===== config.mk =====
export PLATFORM = asap7
export DESIGN_NAME = tx_framer_flat
export DESIGN_NICKNAME = d
export VERILOG_FILES = /design/src/rtl/tx_framer_pkg.sv /design/src/rtl/tx_framer_if.sv /design/src/rtl/tx_framer_crc32_word.sv /design/src/rtl/tx_framer.sv /design/src/flat_wrapper.sv
export SDC_FILE = /design/constraint.sdc
export NUM_CORES = 1
export LEC_CHECK = 0
export ABC_AREA = 1
export BUFFER_PORTS_ARGS = -buffer_cell BUFx4_ASAP7_75t_R
export CORE_UTILIZATION = 55
export CORNER = BC
export DETAILED_ROUTE_END_ITERATION = 7
export PLACE_DENSITY = 0.81
export SLEW_MARGIN = 40
export SYNTH_ARGS = -nofsm -noshare
export SYNTH_HDL_FRONTEND = slang
export SYNTH_SLANG_ARGS = --single-unit

===== constraint.sdc =====
# times in ps, capacitances in fF
create_clock -name CLK -period 370 [get_ports CLK]
set_input_delay 37 -clock CLK [delete_from_list [all_inputs] [get_ports CLK]]
set_output_delay 37 -clock CLK [all_outputs]
set_load 0.5 [all_outputs]

===== src/rtl/tx_framer_pkg.sv =====
// tx_framer_pkg: shared constants and types for the frame builder.
//   CRC32_POLY_R / CRC32_INIT / CRC32_XOROUT : reflected IEEE CRC-32 parameters
//   DEF_PRE_PATTERN / DEF_SYNC_WORD          : default preamble and header sync
//   framer_state_e                           : framer FSM encoding
package tx_framer_pkg;

    localparam logic [31:0] CRC32_POLY_R    = 32'hEDB8_8320;
    localparam logic [31:0] CRC32_INIT      = 32'hFFFF_FFFF;
    localparam logic [31:0] CRC32_XOROUT    = 32'hFFFF_FFFF;

    localparam logic [31:0] DEF_PRE_PATTERN = 32'hCCCC_CCCC;
    localparam logic [15:0] DEF_SYNC_WORD   = 16'hA5F0;

    typedef enum logic [2:0] {
        ST_IDLE,
        ST_PRE,
        ST_HDR,
        ST_PAY,
        ST_CRC
    } framer_state_e;

endpackage


===== src/rtl/tx_framer_if.sv =====
// tx_framer_if: control, upstream payload and mapper-side word handshake.
//   start/len               : frame request and payload word count
//   pay_valid/pay_data      : upstream word source, pay_ack consumes a word
//   valid_o/data_o/ack_o    : framed word to the mapper (transfer = valid_o & ack_o)
//   busy/done               : framer status
// Modport slave is the framer; master is the surrounding environment.
interface tx_framer_if #(
    parameter int unsigned LEN_W = 16
);
    logic             start;
    logic [LEN_W-1:0] len;
    logic             pay_valid;
    logic [31:0]      pay_data;
    logic             pay_ack;
    logic             valid_o;
    logic [31:0]      data_o;
    logic             ack_o;
    logic             busy;
    logic             done;

    modport master (
        output start, len, pay_valid, pay_data, ack_o,
        input  pay_ack, valid_o, data_o, busy, done
    );

    modport slave (
        input  start, len, pay_valid, pay_data, ack_o,
        output pay_ack, valid_o, data_o, busy, done
    );
endinterface


===== src/rtl/tx_framer_crc32_word.sv =====
// crc32_word: combinational 32-bit-parallel step of the reflected CRC-32.
//   crc_i : running CRC register
//   d_i   : data word, consumed byte 0 first, LSB first (i.e. bit 0 .. bit 31)
//   crc_o : CRC register after absorbing d_i
module crc32_word
    import tx_framer_pkg::*;
(
    input  logic [31:0] crc_i,
    input  logic [31:0] d_i,
    output logic [31:0] crc_o
);
    logic [31:0] c;
    logic        fb;

    always_comb begin
        c  = crc_i;
        fb = 1'b0;
        for (int unsigned i = 0; i < 32; i++) begin
            fb = c[0] ^ d_i[i];
            c  = {1'b0, c[31:1]} ^ (fb ? CRC32_POLY_R : '0);
        end
        crc_o = c;
    end
endmodule


===== src/rtl/tx_framer.sv =====
// tx_framer: builds frames of PRE_WORDS preamble words, one header word
// {SYNC_WORD, len}, len payload words and one CRC-32 word over the payload.
//   CLK, RST : clock, asynchronous active-high reset
//   bus      : tx_framer_if slave (start/len, payload source, mapper output,
//              busy/done)
// The output is a single register reloaded whenever it is empty or its word
// is being acked (load = !valid_o | ack_o).
module tx_framer
    import tx_framer_pkg::*;
#(
    parameter int unsigned PRE_WORDS   = 2,
    parameter logic [31:0] PRE_PATTERN = DEF_PRE_PATTERN,
    parameter logic [15:0] SYNC_WORD   = DEF_SYNC_WORD,
    parameter int unsigned LEN_W       = 16
) (
    input  logic       CLK,
    input  logic       RST,
    tx_framer_if.slave bus
);
    localparam int unsigned      PRE_CW   = (PRE_WORDS > 1) ? $clog2(PRE_WORDS) : 1;
    localparam int unsigned      CNT_W    = (LEN_W > PRE_CW) ? LEN_W : PRE_CW;
    localparam logic [CNT_W-1:0] PRE_LAST = CNT_W'(PRE_WORDS - 1);

    framer_state_e    state_q, state_d;
    logic [LEN_W-1:0] len_q, len_d;
    logic [CNT_W-1:0] cnt_q, cnt_d;
    logic [31:0]      crc_q, crc_d;
    logic             valid_q, valid_d;
    logic [31:0]      data_q, data_d;
    logic             done_q, done_d;
    logic             crc_sent_q, crc_sent_d;

    logic             load;
    logic             pay_ack;
    logic [CNT_W-1:0] cnt_inc;
    logic [31:0]      crc_next;

    crc32_word u_crc (
        .crc_i (crc_q),
        .d_i   (bus.pay_data),
        .crc_o (crc_next)
    );

    assign load    = !valid_q || bus.ack_o;
    assign pay_ack = (state_q == ST_PAY) && load && bus.pay_valid;
    assign cnt_inc = cnt_q + CNT_W'(1);

    always_ff @(posedge CLK or posedge RST) begin
        if (RST) begin
            state_q    <= ST_IDLE;
            len_q      <= '0;
            cnt_q      <= '0;
            crc_q      <= CRC32_INIT;
            valid_q    <= 1'b0;
            data_q     <= '0;
            done_q     <= 1'b0;
            crc_sent_q <= 1'b0;
        end else begin
            state_q    <= state_d;
            len_q      <= len_d;
            cnt_q      <= cnt_d;
            crc_q      <= crc_d;
            valid_q    <= valid_d;
            data_q     <= data_d;
            done_q     <= done_d;
            crc_sent_q <= crc_sent_d;
        end
    end

    always_comb begin
        state_d    = state_q;
        len_d      = len_q;
        cnt_d      = cnt_q;
        crc_d      = crc_q;
        valid_d    = valid_q;
        data_d     = data_q;
        done_d     = 1'b0;
        crc_sent_d = crc_sent_q;

        // A loaded-but-not-refilled register empties; branches below refill it.
        if (load) begin
            valid_d = 1'b0;
        end

        unique case (state_q)
            ST_IDLE: begin
                // The accepting cycle already loads preamble word 0 so it is
                // visible on the very next cycle; cnt then indexes word 1.
                if (bus.start && load) begin
                    len_d      = bus.len;
                    crc_d      = CRC32_INIT;
                    crc_sent_d = 1'b0;
                    valid_d    = 1'b1;
                    data_d     = PRE_PATTERN;
                    if (PRE_WORDS == 1) begin
                        state_d = ST_HDR;
                        cnt_d   = '0;
                    end else begin
                        state_d = ST_PRE;
                        cnt_d   = CNT_W'(1);
                    end
                end
            end
            ST_PRE: begin
                if (load) begin
                    valid_d = 1'b1;
                    data_d  = PRE_PATTERN;
                    if (cnt_q == PRE_LAST) begin
                        state_d = ST_HDR;
                        cnt_d   = '0;
                    end else begin
                        cnt_d = cnt_inc;
                    end
                end
            end
            ST_HDR: begin
                if (load) begin
                    valid_d = 1'b1;
                    data_d  = {SYNC_WORD, 16'(len_q)};
                    cnt_d   = '0;
                    state_d = (len_q == '0) ? ST_CRC : ST_PAY;
                end
            end
            ST_PAY: begin
                if (pay_ack) begin
                    valid_d = 1'b1;
                    data_d  = bus.pay_data;
                    crc_d   = crc_next;
                    cnt_d   = cnt_inc;
                    if (cnt_inc == CNT_W'(len_q)) begin
                        state_d = ST_CRC;
                    end
                end
            end
            ST_CRC: begin
                // crc_sent distinguishes loading the CRC word from waiting
                // for its ack; the frame ends only on that ack.
                if (!crc_sent_q) begin
                    if (load) begin
                        valid_d    = 1'b1;
                        data_d     = crc_q ^ CRC32_XOROUT;
                        crc_sent_d = 1'b1;
                    end
                end else if (valid_q && bus.ack_o) begin
                    state_d    = ST_IDLE;
                    done_d     = 1'b1;
                    crc_sent_d = 1'b0;
                end
            end
            default: begin
                state_d = ST_IDLE;
            end
        endcase
    end

    assign bus.pay_ack = pay_ack;
    assign bus.valid_o = valid_q;
    assign bus.data_o  = data_q;
    assign bus.busy    = (state_q != ST_IDLE);
    assign bus.done    = done_q;
endmodule

===== src/flat_wrapper.sv =====
// flat-port wrapper written by rule: the top's interface ports become plain ports
module tx_framer_flat import tx_framer_pkg::*;
#(
    parameter int unsigned PRE_WORDS   = 2,
    parameter logic [31:0] PRE_PATTERN = DEF_PRE_PATTERN,
    parameter logic [15:0] SYNC_WORD   = DEF_SYNC_WORD,
    parameter int unsigned LEN_W       = 16
)
  (CLK, RST, bus_start, bus_len, bus_pay_valid, bus_pay_data, bus_ack_o, bus_pay_ack, bus_valid_o, bus_data_o, bus_busy, bus_done);
  tx_framer_if #(.LEN_W(LEN_W)) bus_i ();
  input  logic CLK;
  input  logic RST;
  input wire logic [$bits(bus_i.start)-1:0] bus_start;
  input wire logic [$bits(bus_i.len)-1:0] bus_len;
  input wire logic [$bits(bus_i.pay_valid)-1:0] bus_pay_valid;
  input wire logic [$bits(bus_i.pay_data)-1:0] bus_pay_data;
  input wire logic [$bits(bus_i.ack_o)-1:0] bus_ack_o;
  output wire logic [$bits(bus_i.pay_ack)-1:0] bus_pay_ack;
  output wire logic [$bits(bus_i.valid_o)-1:0] bus_valid_o;
  output wire logic [$bits(bus_i.data_o)-1:0] bus_data_o;
  output wire logic [$bits(bus_i.busy)-1:0] bus_busy;
  output wire logic [$bits(bus_i.done)-1:0] bus_done;
  assign bus_i.start = bus_start;
  assign bus_i.len = bus_len;
  assign bus_i.pay_valid = bus_pay_valid;
  assign bus_i.pay_data = bus_pay_data;
  assign bus_i.ack_o = bus_ack_o;
  assign bus_pay_ack = bus_i.pay_ack;
  assign bus_valid_o = bus_i.valid_o;
  assign bus_data_o = bus_i.data_o;
  assign bus_busy = bus_i.busy;
  assign bus_done = bus_i.done;
  tx_framer #(.PRE_WORDS(PRE_WORDS), .PRE_PATTERN(PRE_PATTERN), .SYNC_WORD(SYNC_WORD), .LEN_W(LEN_W)) u_core (.CLK(CLK), .RST(RST), .bus(bus_i));
endmodule

==> results_dict.tcl, run 1 <==
set metrics [dict create \
    drive_gt1_share_pct 45.1 \
    crit_buf_inv 3 \
    wl_m4_um 505 \
    worst_slew_pin_slew_ps 127 \
    netlist_instances 1168 \
    grt_pass1_wl_um 5930 \
    via_count 12325 \
    yosysWarnings 1 \
    clk_pin_slew_worst_paths_ps 25 \
    cpPeakStageDelay_ps 53 \
    grt_usage_pct 13.6 \
    cp-start-kind "flop" \
    cts_buffers 9 \
    drt-total-wl_um 3940 \
    period_minus_slack_ps 407 \
    synth_area_leaders "DFFASRHQNx1, XOR2x2, AOI21x1, NAND2x1, NOR2x1" \
    setup_violations 32 \
    die-area_um2 353 \
    fmax_ghz 2.45 \
    status "complete, but fails checks" \
    cts_num_sinks 102 \
    setup_tns_ps -978 \
    crit_chain "XOR2x2 > XOR2x2 > XOR2x2 > INVx2 > OAI21x1 > AOI21x1 > NOR2x2 > BUFx3 > NAND3x1 > NAND3x1 > NAND2x1 > OAI21x1 > NAND2x2 > BUFx3 > XOR2x2 > OR2x2 > AOI21x1" \
    ys.flop_type "DFFASRHQNx1" \
    ys_seq_elements 102 \
    grt_pass1_vias 10979 \
    yosysSeqAreaShare_pct 25.0 \
    fin_ws_ps -37.4 \
    gr-total-overflow 0 \
    nFillCells 1282 \
    syn_area_per_cell_um2 0.133 \
    violations "negative setup slack" \
    m2_length_um 1330 \
    synth_top_area_share_pct 25.0 \
    drt_pass1_iterations 4 \
    globalplace.congestion 0.630 \
    slew_violations 0 \
    critPathMostFrequentCell "XOR2x2" \
    period_share_pct 110 \
    initial_core_util_pct 56.2 \
    arrival_ps 445 \
    clkLatencyLatePin_ps 52 \
    wl_m3_um 2020 \
    dp_hpwl_um 3260 \
    drt_iter0_markers 213 \
    cts_buffer_depth 2 \
    routed.top_layer "M5" \
    yosysMostFrequentCell "XOR2x2" \
    grt_max_degree 49 \
    synth_cell_types 35 \
    drt-vias-per-instance 7.18 \
    syn2layout_area_growth_pct 27.1 \
    synth-async-reset-ratio_pct 100 \
    hold_viol 0 \
    maxCapViolCount 0 \
    ant_nets 0 \
    critPathCaptureType "flop" \
    max_slew_margin_pct 60.3 \
    synthTopCellsByCount "XOR2x2, INVx1, NAND2x1" \
    critPathMaxFanout 7 \
    drc 0 \
    crit_type "flop to flop" \
    cp.required_ps 407 \
    min_path_type "input port to asynchronous set/reset pin" \
    cts_tree "built" \
    fin_worst_skew_ps 5.03 \
    n_antenna_cell 0 \
    wl_per_cell_um 2.29 \
    num_rows 61 \
    critPathSlowestCell "DFFASRHQNx1" \
    h-tree-depth 3 \
    cpLargestDelayFamily "XOR/XNOR gates" \
    die_w_um 18.8 \
    die_h_um 18.8 \
    ioPinCount 89 \
    io_buffers 88 \
    yosysTopAreaCell "DFFASRHQNx1" \
    netlist_area_um2 155 \
    layout.nets 1642 \
    rsz0062_at_grt "true" \
    core-area_um2 276 \
    cts_root_buffer "BUFx4" \
]
-- per-layer routing --
layer	up-vias	GRT usage, %
M2	6753	32.1
M5	0	1.92
M1	4563	-
M6	0	0
M7	-	0
M3	936	29.0
M4	73	2.81
-- registers in the layout (all words and copies together) (netlist names) --
name	count
u_core.len_q	16
u_core.bus.done	1
u_core.cnt_q	16
u_core.crc_sent_q	1
u_core.bus.valid_o	1
u_core.crc_q	32
u_core.state_q	3
u_core.bus.data_o	32
-- layout by cell type, fill, tap and decap left out, drive strengths merged --
cell and count:
AND2 25, AND3 30, AND4 5, AND5 7
AO21 71, AO22 16, AO221 12, AO32 18
AOI21 95, AOI22 14, BUF 347, CKINVDC 4
DFFASRHQN 102, INV 140, NAND2 115, NAND3 10
NOR2 106, NOR3 5, OA21 25, OA211 5
OAI21 60, OAI22 1, OR2 7, OR4 1
OR5 1, TIEHI 102, XNOR2 37, XOR2 233
-- metrics by stage --
stage	cells	area, um2	hold slack, ps	setup slack (ps)	utilization (%)
6_report	1716	197	4.36	-37.4	71.4
5_1_grt	1716	197	2.83	-45.4	71.4
4_1_cts	1697	194	0.116	-32.2	70.5
3_5_place_dp	1663	190	43.0	-36.9	68.8
3_3_place_gp	1663	190	42.3	-32.7	68.8
2_1_floorplan	1269	160	39.9	-40.6	-
-- cells by family after synthesis --
group           Yosys count  synth area share (%)
compound gates          317                  23.0
xor+xnor                269                  27.9
buf+inv                 167                  5.38
flops                   102                  25.0
other cells               1                0.0282
simple gates            312                  18.8
-- final timing paths --
path | start | end | slack [ps] | depth (start not counted)
worst max-delay path | u_core.crc_q[0] | u_core.crc_q[14] | -37 | 17
worst min-delay path | RST | u_core.bus.data_o[10] | 4 | 2
worst max register to register | u_core.crc_q[0] | u_core.crc_q[14] | -37 | 17
worst min register to register | u_core.crc_sent_q | u_core.crc_sent_q | 44 | 1
max in group asynchronous | RST | u_core.crc_q[31] | 277 | 3
min in group CLK | bus_len[13] | u_core.len_q[13] | 9 | 3
-- final cells by class --
cell class	instances	area (um2)	share of cell area, %
Inverter	138	6.34	3.22
Clock inverter	6	1.53	0.777
Tie cell	102	4.46	2.27
Timing Repair Buffer	337	32.1	16.3
Multi-Input combinational cell	899	109	55.5
Sequential cell	102	38.7	19.6
Clock buffer	10	1.09	0.555
Tap cell	122	3.56	1.81
-- what timing repair did --
action                     4_1_cts  5_1_grt
gates cloned                     1        0
hold buffers                     1        2
setup endpoints to repair       32       32
setup buffers                   16       17
pin swaps                       59       45
gates resized for setup         12       14
hold endpoints to repair         1        2
Power of run 1 is not shown: default switching activity piles up to over one toggle a cycle in this logic, so the estimate is an artifact.
==> run 2: changes to the inputs <==
--- a/config.mk
+++ b/config.mk
@@ -10,8 +10,10 @@
 export CORE_UTILIZATION = 55
 export CORNER = BC
 export DETAILED_ROUTE_END_ITERATION = 7
-export PLACE_DENSITY = 0.81
+export PLACE_DENSITY = 0.77
 export SLEW_MARGIN = 40
 export SYNTH_ARGS = -nofsm -noshare
 export SYNTH_HDL_FRONTEND = slang
+export SYNTH_HIERARCHICAL = 1
+export SYNTH_MINIMUM_KEEP_SIZE = 0
 export SYNTH_SLANG_ARGS = --single-unit
==> constraint.sdc (replaced) <==
# times in ps, capacitances in fF
create_clock -name CLK -period 440 [get_ports CLK]
set_input_delay 44 -clock CLK [delete_from_list [all_inputs] [get_ports CLK]]
set_output_delay 44 -clock CLK [all_outputs]
set_load 0.5 [all_outputs]
==> results_dict.tcl, run 2 <==
set metrics [dict create \
    status "finished clean" \
    globalplace.congestion 0.624 \
    grt_usage_pct 12.6 \
    synth-async-reset-ratio_pct 100 \
    crit_chain "INVx2 > XNOR2x2 > XOR2x2 > NOR2x1 > OAI21x1 > NAND2x2 > NAND2x2 > AOI21x1 > OAI21x1 > NAND2x2 > XOR2x2 > XOR2x2 > XOR2x2 > XOR2x1 > XOR2x2 > OAI21x1 > OAI21x1" \
    min_path_type "input port to flop" \
    crit_buf_inv 1 \
    p_sw_mw 1.93 \
    grt_pass1_vias 10922 \
    dpl_cell_area_um2 190 \
    arrival_ps 471 \
    wl_m4_um 500 \
    cpLargestDelayFamily "XOR/XNOR gates" \
    leakage_nw 142 \
    synth_cell_types 36 \
    cts_buffer_depth 2 \
    core-area_um2 303 \
    critPathMostFrequentCell "XOR2x2" \
    maxCapViolCount 0 \
    ys.flop_type "DFFASRHQNx1" \
    period_minus_slack_ps 434 \
    h-tree-depth 3 \
    dp_hpwl_um 3330 \
    synthTopCellsByCount "XOR2x2, INVx1, OAI21x1" \
    n_antenna_cell 0 \
    layout.nets 1622 \
    critPathCaptureType "flop" \
    io_buffers 88 \
    clkLatencyLatePin_ps 51 \
    wl_per_cell_um 2.38 \
    seqPwrFrac_pct 6.2 \
    combPwrFrac_pct 89.0 \
    reg2reg_to "u_core/crc_q[27]" \
    drt_iter0_markers 271 \
    drt_pass1_iterations 4 \
    grt_max_degree 44 \
    cp-start-kind "flop" \
    r2r_cells 17 \
    period_share_pct 98.6 \
    hold_buffers 0 \
    fin_worst_skew_ps 4.82 \
    drt-vias-per-instance 7.30 \
    max_slew_margin_pct 44.5 \
    die_h_um 19.6 \
    final_common_cell "XOR2x2" \
    netlist_area_um2 171 \
    drive_gt1_share_pct 36.1 \
    grt_pass1_wl_um 6050 \
    cp.required_ps 477 \
    hold_end "u_core/len_q[13]" \
    yosysSeqAreaShare_pct 22.7 \
    critPathMaxFanout 6 \
    yosysWarnings 34 \
    m2_length_um 1540 \
    ioPinCount 89 \
    final_core_utilization_pct 65.0 \
    hp-start "bus_len[13]" \
    syn2layout_area_growth_pct 15.5 \
    wl_m3_um 1950 \
    vdd_drop_max_v 0.0136 \
    gr-total-overflow 0 \
    initial_core_util_pct 56.2 \
    hold_slack_ps 9.76 \
    crit-reg2reg-launch "u_core/crc_q[3]" \
    clk_pin_slew_worst_paths_ps 26 \
    routed.top_layer "M5" \
    design_area_um2 197 \
    worst_slew_pin_slew_ps 178 \
    setup_violations 0 \
    die_w_um 19.6 \
    synth_area_leaders "DFFASRHQNx1, XOR2x2, OAI21x1, NAND2x1, NOR2x1" \
    netlist_instances 1302 \
    setup_tns_ps 0 \
    power.share.switching_pct 42.6 \
    syn_area_per_cell_um2 0.131 \
    rsz0062_at_grt "true" \
    ys_seq_elements 102 \
    synth_top_area_share_pct 22.7 \
    cts_num_sinks 102 \
    cts_buffers 9 \
    cpPeakStageDelay_ps 53 \
    ant_nets 0 \
    layout_common_cells "XOR2x2, INVx1, OAI21x1" \
    crit_type "flop to flop" \
    critPathSlowestCell "DFFASRHQNx1" \
    yosysTopAreaCell "DFFASRHQNx1" \
    p_clk_share_pct 4.9 \
    die-area_um2 385 \
    via_count 12430 \
    drt-total-wl_um 4050 \
    yosysMostFrequentCell "XOR2x2" \
    hold_viol 0 \
    r2r_slack_ps 6 \
    hold_depth 2 \
    cts_root_buffer "BUFx4" \
    fmax_ghz 2.31 \
    p_int_mw 2.60 \
    slew_violations 0 \
    num_rows 64 \
    drc 0 \
    cts_tree "built" \
    powerDensity_nw_per_um2 23000 \
]
==> run 2: area by class of cell <==
type	count	area, um2
tie cells	102	4.46
flip-flops and latches	102	38.7
inverters	174	7.86
multi-input cells	982	121
well taps	128	3.73
clock inverters	3	0.277
clock buffers	13	1.63
repair buffers	198	19.3
fillers	1589	106
==> run 2: power by group through the flow <==
stage	logic, mW	clock network (mW)	registers (mW)
finish	4.04	0.220	0.280
CTS	3.89	0.219	0.280
global route	4.13	0.230	0.280
detailed placement	3.88	0	0.289
global placement	3.86	0	0.289
floorplan	3.38	0	0.289
==> run 2: cell families (layout without fill, tap and decap cells) <==
kind of cell / after synthesis / after routing / synth area share (%)
simple gates: 367 / 367 / 21.9
compound gates: 343 / 343 / 22.7
xor+xnor: 271 / 272 / 25.6
buf+inv: 218 / 388 / 7.14
flops: 102 / 102 / 22.7
other cells: 1 / 102 / 0.0256
==> run 2: metal layers <==
layer  vias to the layer above  GRT usage [%]
M1                        4606              -
M3                         868           24.7
M5                           0           1.90
M6                           0              0
M2                        6904           31.6
M4                          52           3.03
M7                           -              0
==> run 2: worst max-delay path by stage <==
stage                       end  slack (ps)             from  cells after the start
2_1_floorplan  u_core/crc_q[27]        -0.5  u_core/crc_q[0]                     17
3_3_place_gp    u_core/crc_q[5]           2  bus_pay_data[0]                     17
3_5_place_dp    u_core/crc_q[8]         0.3  bus_pay_data[0]                     18
4_1_cts         u_core/crc_q[5]         0.3  u_core/crc_q[0]                     17
5_1_grt        u_core/crc_q[27]          -5  u_core/crc_q[3]                     17
6_report       u_core/crc_q[27]           6  u_core/crc_q[3]                     17
==> run 2: timing repair <==
action | 4_1_cts | 5_1_grt
setup endpoints to repair | 3 | 25
gates resized for setup | 0 | 23
setup buffers | 2 | 41
pin swaps | 3 | 50
gates cloned | 0 | 1
==> run 2: metrics by stage <==
| step | instances | power (mW) | setup slack (ps) |
|---|---|---|---|
| global route | 1702 | 4.64 | -4.66 |
| detailed placement | 1642 | 4.17 | 0.279 |
| finish | 1702 | 4.54 | 6.32 |
| floorplan | 1403 | 3.67 | -0.460 |
| global placement | 1642 | 4.15 | 2.02 |
| CTS | 1660 | 4.39 | 0.337 |
(Power assumes the default switching activity.)
